$ cat config.mk
export PLATFORM = ihp-sg13g2
export DESIGN_NAME = exec_monitor
export DESIGN_NICKNAME = d
export VERILOG_FILES = /design/src/rtl/exec_monitor_pkg.sv /design/src/rtl/exec_monitor_trace_fifo.sv /design/src/rtl/exec_monitor.sv
export SDC_FILE = /design/constraint.sdc
export NUM_CORES = 1
export LEC_CHECK = 0
export BUFFER_PORTS_ARGS = -buffer_cell sg13g2_buf_2
export CORE_MARGIN = 35
export CORE_UTILIZATION = 40
export DETAILED_ROUTE_END_ITERATION = 10
export HOLD_SLACK_MARGIN = 0.03
export PLACE_DENSITY = 0.61
export SKIP_LAST_GASP = 1
export SLEW_MARGIN = 20
export SYNTH_ARGS = -nofsm -noshare
export SYNTH_HDL_FRONTEND = slang
export SYNTH_SLANG_ARGS = --single-unit
$ cat constraint.sdc
create_clock -name clock -period 1.5 [get_ports clock]
set_clock_uncertainty 0.15 [all_clocks]
set_input_delay 0.15 -clock clock [delete_from_list [all_inputs] [get_ports clock]]
set_output_delay 0.15 -clock clock [all_outputs]
set_load 0.02 [all_outputs]
$ cat src/rtl/exec_monitor_pkg.sv
// Shared types and constants for the CPU execution monitor.
package exec_monitor_pkg;

  typedef enum logic [1:0] {
    StIdle,
    StRun,
    StHalted,
    StTimeout
  } state_e;

  localparam logic [1:0] CPU_STATE_FETCH = 2'd0;
  localparam int unsigned CYCLE_WIDTH = 32;

endpackage

$ cat src/rtl/exec_monitor_trace_fifo.sv
// First-word-fall-through write-trace FIFO with a sticky drop flag.
module trace_fifo #(
  parameter int unsigned DEPTH = 8,
  parameter int unsigned WIDTH = 32
) (
  input  logic             clock,
  input  logic             reset,
  input  logic             clear,
  input  logic             push,
  input  logic             pop,
  input  logic [WIDTH-1:0] wdata,
  output logic [WIDTH-1:0] rdata,
  output logic             empty,
  output logic             overflow
);

  localparam int unsigned PtrW = (DEPTH > 1) ? $clog2(DEPTH) : 1;
  localparam logic [PtrW:0] FullCount = DEPTH[PtrW:0];

  logic [WIDTH-1:0] mem_q [DEPTH];
  logic [PtrW-1:0]  wr_ptr_q, rd_ptr_q;
  logic [PtrW:0]    count_q;
  logic             overflow_q;
  logic             full, do_push, do_pop;

  assign full    = (count_q == FullCount);
  assign empty   = (count_q == '0);
  assign do_pop  = pop && !empty;
  // A pop on the same edge frees the slot, so a full FIFO still accepts the push.
  assign do_push = push && (!full || do_pop);

  always_ff @(posedge clock) begin
    if (reset || clear) begin
      wr_ptr_q   <= '0;
      rd_ptr_q   <= '0;
      count_q    <= '0;
      overflow_q <= 1'b0;
    end else begin
      if (do_push) wr_ptr_q <= wr_ptr_q + 1'b1;
      if (do_pop)  rd_ptr_q <= rd_ptr_q + 1'b1;
      if (do_push && !do_pop)      count_q <= count_q + 1'b1;
      else if (do_pop && !do_push) count_q <= count_q - 1'b1;
      if (push && !do_push) overflow_q <= 1'b1;
    end
  end

  always_ff @(posedge clock) begin
    if (do_push && !reset && !clear) mem_q[wr_ptr_q] <= wdata;
  end

  assign rdata    = empty ? '0 : mem_q[rd_ptr_q];
  assign overflow = overflow_q;

endmodule

$ cat src/rtl/exec_monitor.sv
// Watches a CPU for halt (PC stuck in fetch) or run timeout and traces memory writes.
module exec_monitor
  import exec_monitor_pkg::*;
#(
  parameter int unsigned ADDR_WIDTH     = 16,
  parameter int unsigned DATA_WIDTH     = 16,
  parameter int unsigned HALT_CYCLES    = 5,
  parameter int unsigned TIMEOUT_CYCLES = 500,
  parameter int unsigned TRACE_DEPTH    = 8
) (
  input  logic                   clock,
  input  logic                   reset,
  input  logic                   start,
  input  logic [ADDR_WIDTH-1:0]  pc,
  input  logic [1:0]             cpu_state,
  input  logic                   mem_write,
  input  logic [ADDR_WIDTH-1:0]  mem_addr,
  input  logic [DATA_WIDTH-1:0]  mem_write_data,
  input  logic                   trace_rd_en,
  output logic                   trace_valid,
  output logic [ADDR_WIDTH-1:0]  trace_addr,
  output logic [DATA_WIDTH-1:0]  trace_data,
  output logic                   trace_overflow,
  output logic [CYCLE_WIDTH-1:0] cycle_count,
  output logic                   running,
  output logic                   halted,
  output logic                   timed_out
);

  localparam int unsigned StallW = $clog2(HALT_CYCLES + 1);
  localparam logic [StallW-1:0] HaltCount = StallW'(HALT_CYCLES);
  localparam logic [CYCLE_WIDTH-1:0] TimeoutCount = CYCLE_WIDTH'(TIMEOUT_CYCLES);

  state_e                  state_q, state_d;
  logic [CYCLE_WIDTH-1:0]  cycle_q, cycle_d;
  logic [StallW-1:0]       stall_q, stall_d;
  logic [ADDR_WIDTH-1:0]   prev_pc_q, prev_pc_d;
  logic                    fifo_clear;
  logic                    fifo_empty;
  logic [ADDR_WIDTH+DATA_WIDTH-1:0] fifo_rdata;

  always_comb begin
    state_d    = state_q;
    cycle_d    = cycle_q;
    stall_d    = stall_q;
    prev_pc_d  = prev_pc_q;
    fifo_clear = 1'b0;
    unique case (state_q)
      StRun: begin
        cycle_d   = cycle_q + 32'd1;
        prev_pc_d = pc;
        stall_d   = (cpu_state == CPU_STATE_FETCH && pc == prev_pc_q) ? stall_q + 1'b1 : '0;
        // Halt is checked first so it wins a tie with timeout.
        if (stall_d == HaltCount)        state_d = StHalted;
        else if (cycle_d == TimeoutCount) state_d = StTimeout;
      end
      default: begin
        if (start) begin
          state_d    = StRun;
          cycle_d    = '0;
          stall_d    = '0;
          prev_pc_d  = '1;
          fifo_clear = 1'b1;
        end
      end
    endcase
  end

  always_ff @(posedge clock) begin
    if (reset) begin
      state_q   <= StIdle;
      cycle_q   <= '0;
      stall_q   <= '0;
      prev_pc_q <= '1;
    end else begin
      state_q   <= state_d;
      cycle_q   <= cycle_d;
      stall_q   <= stall_d;
      prev_pc_q <= prev_pc_d;
    end
  end

  trace_fifo #(
    .DEPTH (TRACE_DEPTH),
    .WIDTH (ADDR_WIDTH + DATA_WIDTH)
  ) u_trace_fifo (
    .clock    (clock),
    .reset    (reset),
    .clear    (fifo_clear),
    .push     (state_q == StRun && mem_write),
    .pop      (trace_rd_en),
    .wdata    ({mem_addr, mem_write_data}),
    .rdata    (fifo_rdata),
    .empty    (fifo_empty),
    .overflow (trace_overflow)
  );

  assign trace_valid = !fifo_empty;
  assign trace_addr  = fifo_rdata[ADDR_WIDTH+DATA_WIDTH-1:DATA_WIDTH];
  assign trace_data  = fifo_rdata[DATA_WIDTH-1:0];
  assign cycle_count = cycle_q;
  assign running     = (state_q == StRun);
  assign halted      = (state_q == StHalted);
  assign timed_out   = (state_q == StTimeout);

endmodule
Yosys cells after proc, flatten, opt, wreduce, memory -nomap -nowiden:

Memories as Yosys holds them, arrays and structs flattened. A register that Yosys moved wholly into a read port is not among the register bits.
Cells that the tools add are included.

* input port bits: 55
* memory bits (writable): 256
* memories kept: 1
* output and inout port bits: 69
* register bits after elaboration: 64

* multiplexer cells: 20
* equality and inequality tests: 8
* add/subtract/negate cells: 6
* reduce and logical (&&, ||, !) cells: 22

Memories
* u_trace_fifo.mem_q: depth 8, bits a word 32, rd ports 1, clocked after memory_dff 1, wr ports 1, RTL line exec_monitor_trace_fifo.sv:20 `logic [WIDTH-1:0] mem_q [DEPTH];`

Operators with widths (count)
* $mux W32: 3
* $add A32 B1 Y32 const B: 1
* $eq A32 B9 Y1 const B: 1
* $mux W16: 2
* $eq A16 B16 Y1: 1
* $mux W3: 5
* $add A3 B1 Y3 const B: 3
* $logic_and A1 B1 Y1: 9
* $mux W2: 4
* $mux W4: 2
* $logic_not A1 Y1: 6
* $add A4 B1 Y4 const B: 1
* $eq A2 B2 Y1 const B: 2
* $eq A4 B4 Y1 const B: 1
* $logic_not A4 Y1: 1
* $mux W1: 4
* $reduce_bool A2 Y1: 2
* $sub A4 B1 Y4 const B: 1
* $eq A3 B3 Y1 const B: 1
* $ne A3 B1 Y1 const B: 1
* $eq A2 B1 Y1 const B: 1
* $logic_not A2 Y1: 1
* $logic_or A1 B1 Y1: 2
* $reduce_and A2 Y1: 1

Logic depth before layout (Yosys ltp):

Gate-level depths: netlist of the first run.

* word-level depth: 9
* gate-level depth with buffers: 10
* depth with buffers taken out: 6

Modules after synthesis:

From an unflattened synthesis of the first run, not the netlist that was laid out.

* cell total of the unflattened synthesis: 1205
* area, all modules: 28727.2 um2

By module, submodules not included
* trace_fifo: times used 1, area an instance 22970.3 um2, cells an instance 824
* exec_monitor: times used 1, area an instance 5756.9 um2, cells an instance 381

Worst setup path after synthesis of the first run:

No wires, ideal clock.

* kind: flip-flop to flip-flop
* from: register cycle_q[0], in the netlist cycle_count[0]
* to: register cycle_q[30], in the netlist cycle_count[30]
* data arrival time: 1.350 ns
* cell stages (with the launch flop): 10
* path slack: -0.119 ns
* cells stage by stage: dfrbpq_1 -> buf_8 -> nand4_1 -> buf_4 -> or2_1 -> buf_4 -> nor4_2 -> nand3_1 -> a21o_1 -> a21o_1

* word-level cells in the longest chain between the ends: 2

Ends and longest elaborated chain
* start: declaration: RTL line exec_monitor.sv:35 `logic [CYCLE_WIDTH-1:0] cycle_q, cycle_d;`
* start signal: assignment: RTL line exec_monitor.sv:77 `cycle_q <= cycle_d;`
* $add A32 B1 Y32: RTL line exec_monitor.sv:50 `cycle_d = cycle_q + 32'd1;`
* $mux W32: RTL line exec_monitor.sv:48 `unique case (state_q)`

No other way between the ends.
A chain may end at the register's enable or synchronous reset.

==> flow_summary.ini, run 1 <==
[grt]
grtUsageTotal_pct = 6.12
grt_pass1_wl_um = 82400
grt_pass1_vias = 11600
grt_start_max_net_pins = 9
antenna_found_initial = 0
overflow = 0

[setup_path]
r2r_slack_ns = 0
end_kind = output pin
worstSetupPathType = reg -> out
cp_slowest_cell = dfrbpq_2
r2r-start = u_trace_fifo.count_q[3]
crit_fanout = 8
crit_arrival_ns = 1.26
cp_top_family = buffers and inverters
start_kind = flop
worst-path-buf-inv = 4
critical_path.cell_chain = buf_8 > buf_16 > buf_16 > mux4_1 > nand2b_1 > a21oi_2 > buf_8
critPathMaxStageDelay_ns = 0.21
worstPathRequired_ns = 1.20

[finish]
post-route-util_pct = 54.7
antenna_cells = 0
final_area_um2 = 38700
drive_above_1_share_pct = 20.6
area_growth_pct = 35.0
fin_nets = 1950

[clock_tree]
cts_inserted_buffers = 50
clkSinkCount = 323
cts_tree = done
cts-htree-levels = 3
cts.path.max_buffers = 3
root_buffer = buf_8
clk_pin_slew_ns = 0.03
clk_latency_ns = 0.33

[timing]
rsz0062_at_grt = true
drv_fanout = 0
finalSetupViolCount = 27
fmax_mhz = 641
worstMarginPinSlew_ns = 0.209
maxSlewViolCount = 0
finalCritPeriodShare_pct = 104
relSlewSlack_pct = 91.7
final-hold-violation-count = 0
min_period_ns = 1.56
timing.setup.tns_ns = -0.672
setup_slack_ns = -0.0594

[outcome]
violations = negative setup slack
status = finished, violations left

[pwr]
power.total_w = 0.0214
ir_drop_mv = 8.42
powerDensity_nw_per_um2 = 553
p_leak_nw = 2330

[detailed_routing]
dr.pass1.iters = 4
antenna_left = 0
drc_errors = 0
wirelength_um = 55200
vias = 10600
routedWlPerCell_um = 29.0
drt_iter0_drc = 360
vias_per_cell = 5.56

[placed_design]
hpwl_um = 40300
gp_congestion = 0.518
portBuffers = 123
pre_cts_ws_ns = -0.108
postPlaceCellArea_um2 = 33000

[min_path]
hp-start = u_trace_fifo.overflow
holdCritPathClass = reg -> reg

[logic_synthesis]
synth.cell_area_um2 = 28700
yosys_warnings = 1
syn_avg_cell_area_um2 = 23.4
ys_seq_elements = 323
synth_cell_types = 34
synth_cells = 1225
synth_seq_area_share_pct = 55.2

[floorplanning]
dieWidth_um = 338
ios = 124
rows = 70
core_area_um2 = 70700
die_area_um2 = 114000
tapCellCount = 0
initial_core_util_pct = 40.5
die_y_um = 338

[run]
cap_viol_max_count = 0
-- sequential cells by signal, summed over array words and instances, names as in the netlist, named ones only --
register / count
cycle_count: 32
u_trace_fifo.rd_ptr_q: 3
u_trace_fifo.mem_q: 256
state_q: 2
u_trace_fifo.count_q: 4
prev_pc_q: 16
u_trace_fifo.wr_ptr_q: 3
stall_q: 3
u_trace_fifo.overflow: 1
-- report_power, final --
| part | internal, W | switching [W] |
|---|---|---|
| Clock | 0.00516 | 0.00261 |
| Combinational | 0.000747 | 0.000574 |
| Sequential | 0.0122 | 0.000153 |
| Total | 0.0181 | 0.00334 |
-- layout make-up --
class | count | area [um^2]
clock buffer | 58 | 2430
sequential | 323 | 15900
tie | 323 | 2340
fill | 3601 | 32000
multi-input combinational | 752 | 11500
inverter | 18 | 112
timing repair buffer | 427 | 6440
-- final timing paths --
path | to | cells past startpoint
worst max register to register | u_trace_fifo.mem_q[7][31] | 9
worst min register to register | u_trace_fifo.overflow | 2
worst min-delay path | u_trace_fifo.overflow | 2
worst max-delay path | trace_data[5] | 7
-- synthesized netlist by cell type --
master	count	area share (%)
or4_1	1	0.051
a22oi_1	5	0.19
buf_1	87	2.2
buf_4	3	0.15
nand2_1	56	1.4
dfrbpq_1	323	55
and3_1	5	0.22
buf_8	32	2.6
mux4_1	64	8.5
xnor2_1	9	0.46
nor3_2	5	0.28
mux2_1	259	16
and4_1	4	0.20
nand4_1	11	0.42
nor4_1	12	0.46
or2_1	2	0.063
nor3_1	36	1.1
nand3b_1	9	0.40
tiehi	1	0.025
and2_1	8	0.25
xor2_1	18	0.91
or3_1	1	0.044
a21o_1	10	0.44
buf_2	9	0.28
a221oi_1	2	0.10
inv_1	18	0.34
nand2b_1	36	1.1
a21oi_1	65	2.1
nand3_1	23	0.73
nor2b_1	3	0.095
nor2_1	57	1.4
nor2_2	1	0.038
nor4_2	4	0.30
o21ai_1	46	1.5
-- metrics by stage --
step	hold slack, ns	instances
2_1_floorplan	0.142	1547
3_3_place_gp	0.158	1720
3_5_place_dp	0.158	1720
4_1_cts	0.0418	1850
5_1_grt	0.156	1901
6_report	0.155	1901
-- layer usage --
metal	wire length (um)	part of all wire [%]	global-route usage, %	up-vias
Metal1	-	-	-	5724
Metal4	399	0.72	0	2
Metal3	25200	46	10.6	81
Metal5	7	0.013	0	-
Metal2	29600	54	14.2	4764
-- layout by cell type (no fill, tap or decap), types with 5 or more instances in the layout --
cell             n
a21o_1           9
a21oi_1         35
a21oi_2         30
a22oi_1          5
and2_1           8
buf_1          127
buf_16          85
buf_2          127
buf_4           12
buf_8           81
dfrbpq_1       304
dfrbpq_2        19
dlygate4sd3_1   53
inv_1           16
mux2_1         259
mux4_1          64
nand2_1         43
nand2_2         13
nand2b_1        35
nand3_1         23
nand3b_1         9
nand4_1         11
nor2_1          55
nor3_1          34
nor3_2           7
nor4_1           9
nor4_2           7
o21ai_1         46
tiehi          323
xnor2_1          9
xor2_1          18
-- worst register-to-register path, stage delays in order (launching register included) --
cell and delay [ns]:
dfrbpq_2 0.19, buf_1 0.08, nand2b_1 0.08, nor4_2 0.16, nor2_2 0.08, and3_2 0.12, nand3_1 0.08, buf_8 0.11
buf_1 0.13, mux2_1 0.18
-- repair_timing --
action / 4_1_cts / 5_1_grt
gates resized for setup: 103 / 108
setup buffers: 20 / 53
endpoints found under the setup margin: 256 / 270
pin swaps: 14 / 37
hold buffers: 52 / 1
endpoints found under the hold margin: 277 / 1
-- kinds of logic after synthesis --
group	count (synthesis)	synth area share (%)
xor gates and xnor gates	27	1.37
AOI/OAI and AO/OA	128	4.24
buffers and inverters	149	5.61
and+or+nand+nor	274	8.69
DFF	323	55.2
muxes	323	24.9
other	1	0.0253
(Power assumes the default switching activity.)
==> run 2: changes to the inputs <==
Settings changed: CORE_UTILIZATION 40 to 33, PLACE_DENSITY 0.61 to 0.52.
==> run 2 against run 1 <==
Against the previous run:
- the run still ends with negative setup slack unresolved
- register-to-register slack got worse by 0.04 ns
- power increased by 2.5%
- setup slack about the same
- cell area increased by 0.29%
- via count decreased by 1.3%
- wire length increased by 1.3%
- critical path type unchanged
- largest cell class unchanged
- largest power group unchanged
==> flow_summary.ini, run 2 (synthesis gave the netlist of run 1 again) <==
[outcome]
status = finished, violations left
violations = negative setup slack

[pwr]
powerDensity_nw_per_um2 = 565
p_leak_nw = 3260
ir_drop_mv = 14.9

[detailed_routing]
vias = 10400
wirelength_um = 55900
drt_iter0_drc = 352
routedWlPerCell_um = 29.6
drc_errors = 0
vias_per_cell = 5.52
antenna_left = 0
dr.pass1.iters = 4

[floorplanning]
ios = 124
die_area_um2 = 133000
initial_core_util_pct = 33.4
core_area_um2 = 85800
tapCellCount = 0
rows = 77
dieWidth_um = 365
die_y_um = 365

[setup_path]
critPathMaxStageDelay_ns = 0.27
start_kind = flop
critical_path.cell_chain = buf_8 > buf_16 > mux4_1 > nand2_1 > a21oi_1 > buf_2
worst-path-buf-inv = 3
end_kind = output pin
crit_fanout = 8
worstPathRequired_ns = 1.20
crit_arrival_ns = 1.26
cp_top_family = buffers and inverters
cp_slowest_cell = dfrbpq_2
worstSetupPathType = reg -> out

[min_path]
holdCritPathClass = in -> reg

[grt]
antenna_found_initial = 0
overflow = 0
grt_start_max_net_pins = 9
grtUsageTotal_pct = 5.42
grt_pass1_wl_um = 84600
grt_pass1_vias = 11700

[placed_design]
pre_cts_ws_ns = -0.0514
portBuffers = 123
dp.cells = 1730
postPlaceCellArea_um2 = 33100
hpwl_um = 41900
gp_congestion = 0.497

[finish]
fin_cells = 1889
top_register = u_trace_fifo.mem_q
final_area_um2 = 38800
drive_above_1_share_pct = 20.8
layout_commonest_cell = tiehi
antenna_cells = 0
fin_nets = 1938
largest_register_ff_count = 256
final_cell_mix = tiehi, dfrbpq_1, mux2_1
area_growth_pct = 35.4

[clock_tree]
clk_latency_ns = 0.28
clk_pin_slew_ns = 0.02
cts.path.max_buffers = 3
cts_inserted_buffers = 50
cts-htree-levels = 3
cts_tree = done
clkSinkCount = 323
root_buffer = buf_16

[timing]
hold_ws_ns = 0.0717
finalCritPeriodShare_pct = 104
timing.setup.tns_ns = -0.490
final-hold-violation-count = 0
drv_fanout = 0
finalSetupViolCount = 28
rsz0062_at_grt = true
setup_slack_ns = -0.0590
relSlewSlack_pct = 91.9
maxSlewViolCount = 0
min_period_ns = 1.56
fmax_mhz = 641
worstMarginPinSlew_ns = 0.203

[run]
cap_viol_max_count = 0
-- run 2: metrics by stage --
| step | utilization [%] | power, W |
|---|---|---|
| detailed placement | 38.6 | 0.0135 |
| global placement | 38.6 | 0.0135 |
| finish | 45.3 | 0.0219 |
| floorplan | - | 0.0131 |
| CTS | 43.9 | 0.0220 |
| global route | 45.3 | 0.0225 |
-- run 2: worst paths after layout --
| check | start | slack (ns) | end | cells after the start |
|---|---|---|---|---|
| setup / recovery | flop | -0.06 | trace_data[6] | 6 |
| hold / removal | trace_rd_en | 0.07 | u_trace_fifo.overflow | 5 |
| setup reg to reg | state_q[1] | -0.04 | stall_q[1] | 10 |
| hold reg to reg | u_trace_fifo.mem_q[7][16] | 0.16 | u_trace_fifo.mem_q[7][16] | 1 |
-- run 2: layout make-up --
| class | instances | area [um^2] |
|---|---|---|
| clock buffers | 58 | 2630 |
| fillers | 4834 | 47000 |
| inverters | 18 | 103 |
| multi-input cells | 752 | 11500 |
| flip-flops and latches | 323 | 15900 |
| tie cells | 323 | 2340 |
| repair buffers | 415 | 6390 |
-- run 2: layer usage --
metal   track usage (%)  vias to the layer above  routed length (um)
Metal2             12.7                     4621               29300
Metal5                0                        -                   0
Metal1                -                     5711                   -
Metal4           0.0252                        0                 740
Metal3             9.27                       99               25900
-- run 2: repair_timing --
item | 4_1_cts | 5_1_grt
setup buffers | 23 | 30
endpoints found under the setup margin | 71 | 293
endpoints found under the hold margin | 274 | 0
resized for setup | 99 | 109
hold buffers | 50 | 0
pin swaps | 28 | 34
-- run 2: report_power, final --
part | switching [W] | internal [W] | total [W]
Clock | 0.00271 | 0.00561 | 0.00832
Combinational | 0.000574 | 0.000726 | 0.00130
Sequential | 0.000138 | 0.0122 | 0.0123
Total | 0.00342 | 0.0185 | 0.0219
-- run 2: worst min-delay path, delay by kind of cell --
family | cells | cell delay (ns)
AO/OA/AOI/OAI | 1 | 0.08
buffers and inverters | 2 | 0.16
AND/OR/NAND/NOR | 2 | 0.08
==> run 3: changes to the inputs <==
Settings changed: ABC_AREA set to 1.
==> run 3 against run 2 <==
Against the previous run:
- the flow still finishes with violations (negative setup slack)
- setup slack worse by 1.1 ns
- clock power barely moved
- critical path depth grew 14
- critical path type is now reg -> reg
- clock-buffer cell count did not move
- sequential power is 4% higher
- largest cell class unchanged
- highest routed layer unchanged
- flip-flop and latch count unchanged
- first-iteration DRC count rose by 26%
- sequential share of layout area is 2.1 points lower
- final cell count rose by 38%
==> flow_summary.ini, run 3 <==
[logic_synthesis]
synth_seq_area_share_pct = 55.7
synthTopCellsByArea = dfrbpq_1, o21ai_1, nand2_1, a21oi_1, buf_1
synth-main-ff-cell = dfrbpq_1
synth_cells = 1813
ys_seq_elements = 323
synth_cell_types = 30
synthXorXnorAreaFrac_pct = 1.28
yosys.area_share.simple_pct = 15.5
synth.area.mux_share_pct = 2.05
synth_common_cells = o21ai_1, nand2_1, dfrbpq_1
synth_largest_area_cell = dfrbpq_1
syn_avg_cell_area_um2 = 15.7
synth_comb_area_leader = compound AO/OA/AOI/OAI gates
yosys.area.top_type_share_pct = 55.7
yosysMostFrequentCell = o21ai_1
synth_compound_area_share_pct = 19.2
synth.cell_area_um2 = 28400
yosys_warnings = 1

[timing]
drv_fanout = 0
finalCritPeriodShare_pct = 174
relSlewSlack_pct = 90.5
worstMarginPinSlew_ns = 0.238
rsz0062_at_grt = true
setup_slack_ns = -1.12
min_period_ns = 2.62
maxSlewViolCount = 0
final-hold-violation-count = 0
finalSetupViolCount = 288
fmax_mhz = 382
timing.setup.tns_ns = -33.35

[grt]
grt_pass1_vias = 14300
overflow = 0
grt_pass1_wl_um = 94600
use_metal4_pct = 0
top_usage_layer = Metal2
grtUsageTotal_pct = 5.94
grt_use_metal2_pct = 14.2
grt_start_max_net_pins = 9
antenna_found_initial = 0
grt.metal3_usage_pct = 9.96

[setup_path]
worst-path-buf-inv = 2
cp_common_cell = nand4_1
worstSetupPathType = reg -> reg
end_kind = flop
critical_path.cell_chain = nand2_2 > nor2b_2 > nand4_1 > nor3_2 > nand4_1 > nor3_2 > nand3_1 > nor2_2 > nand4_1 > buf_4 > nor2_2 > nand4_1 > buf_2 > nor2_2 > nand2_2 > xor2_1 > nand3_1 > nand2_2 > nand2_1 > a21oi_2
start_kind = flop
crit_arrival_ns = 2.61
cp_top_family = simple AND/OR/NAND/NOR gates
crit_fanout = 5
critPathMaxStageDelay_ns = 0.19
worstPathRequired_ns = 1.50
cp_slowest_cell = dfrbpq_2

[outcome]
violations = negative setup slack
status = finished, violations left

[clock_tree]
clk_pin_slew_ns = 0.02
cts-htree-levels = 3
root_buffer = buf_16
cts_inserted_buffers = 50
cts.path.max_buffers = 3
cts_tree = done
clkSinkCount = 323
clk_latency_ns = 0.28

[detailed_routing]
drt_iter0_drc = 444
vias_per_cell = 5.30
vias = 13900
antenna_left = 0
routedWlPerCell_um = 23.9
dr.pass1.iters = 4
wirelength_um = 62500
drc_errors = 0

[finish]
fin_nets = 2664
antenna_cells = 0
area_growth_pct = 43.9
nFillCells = 4928
final_area_um2 = 40900
final_cell_mix = o21ai_1, nand2_1, tiehi
layout_commonest_cell = o21ai_1
largest_register_ff_count = 256
drive_above_1_share_pct = 18.9
top_register = u_trace_fifo.mem_q

[pwr]
powerDensity_nw_per_um2 = 612
ir_drop_mv = 27.6
power.total_w = 0.0250
p_leak_nw = 2990

[floorplanning]
rows = 76
tapCellCount = 0
dieWidth_um = 363
die_y_um = 363
core_area_um2 = 84100
initial_core_util_pct = 33.7
die_area_um2 = 132000
ios = 124

[placed_design]
portBuffers = 123
hpwl_um = 46500
pre_cts_ws_ns = -1.14
postPlaceCellArea_um2 = 34600
gp_congestion = 0.505

[min_path]
holdCritPathClass = in -> reg

[run]
cap_viol_max_count = 0
-- run 3: metrics by stage --
| stage | hold WS, ns | std cells | utilization (%) |
|---|---|---|---|
| 6_report | 0.0832 | 2615 | 48.6 |
| 5_1_grt | 0.0406 | 2615 | 48.6 |
| 4_1_cts | 0.0302 | 2592 | 47.0 |
| 3_5_place_dp | 0.129 | 2455 | 41.2 |
| 3_3_place_gp | 0.124 | 2454 | 41.2 |
| 2_1_floorplan | 0.116 | 2135 | - |
-- run 3: tightest hold or removal path: cells and delay by family --
| family | cells | cell delay [ns] |
|---|---|---|
| AO/OA/AOI/OAI | 1 | 0.10 |
| buffers and inverters | 2 | 0.22 |
-- run 3: repair_timing --
item | in CTS | in global routing
endpoints found under the hold margin | 162 | 0
pin swaps | 37 | 51
hold buffers | 45 | 0
setup endpoints to repair | 317 | 341
setup buffers | 35 | 51
gates resized for setup | 150 | 165
-- run 3: layout make-up --
type | count | area (um^2) | area share, %
clock buffers | 58 | 2630 | 6.44
inverters | 151 | 851 | 2.08
multi-input cells | 1214 | 11200 | 27.3
flip-flops and latches | 323 | 15800 | 38.8
tie cells | 323 | 2340 | 5.74
repair buffers | 546 | 8030 | 19.6
-- run 3: routing by layer --
layer | share of wire (%) | vias to the layer above | wire length, um
Metal2 | 55 | 6154 | 34300
Metal1 | - | 7585 | -
Metal3 | 44 | 124 | 27500
Metal4 | 1.1 | 0 | 693
Metal5 | 0 | - | 0
-- run 3: report_power, final --
part | switching (W) | internal (W)
Combinational | 0.00189 | 0.00196
Clock | 0.00273 | 0.00562
Sequential | 0.000224 | 0.0126
-- run 3: final timing paths --
check | start | slack [ns] | endpoint | depth (start not counted)
setup / recovery | cycle_count[1] | -1.12 | state_q[1] | 20
hold / removal | mem_addr[13] | 0.08 | u_trace_fifo.mem_q[0][29] | 3
setup reg to reg | cycle_count[1] | -1.12 | state_q[1] | 20
hold reg to reg | u_trace_fifo.mem_q[5][28] | 0.13 | u_trace_fifo.mem_q[5][28] | 2
-- run 3: cells by family (layout without fill, tap and decap cells) --
logic type / Yosys count / after routing
flip-flops: 323 / 323
buffers and inverters: 275 / 755
XOR/XNOR: 25 / 25
multiplexers: 32 / 32
other: 1 / 323
AND/OR/NAND/NOR: 567 / 567
AO/OA/AOI/OAI: 590 / 590
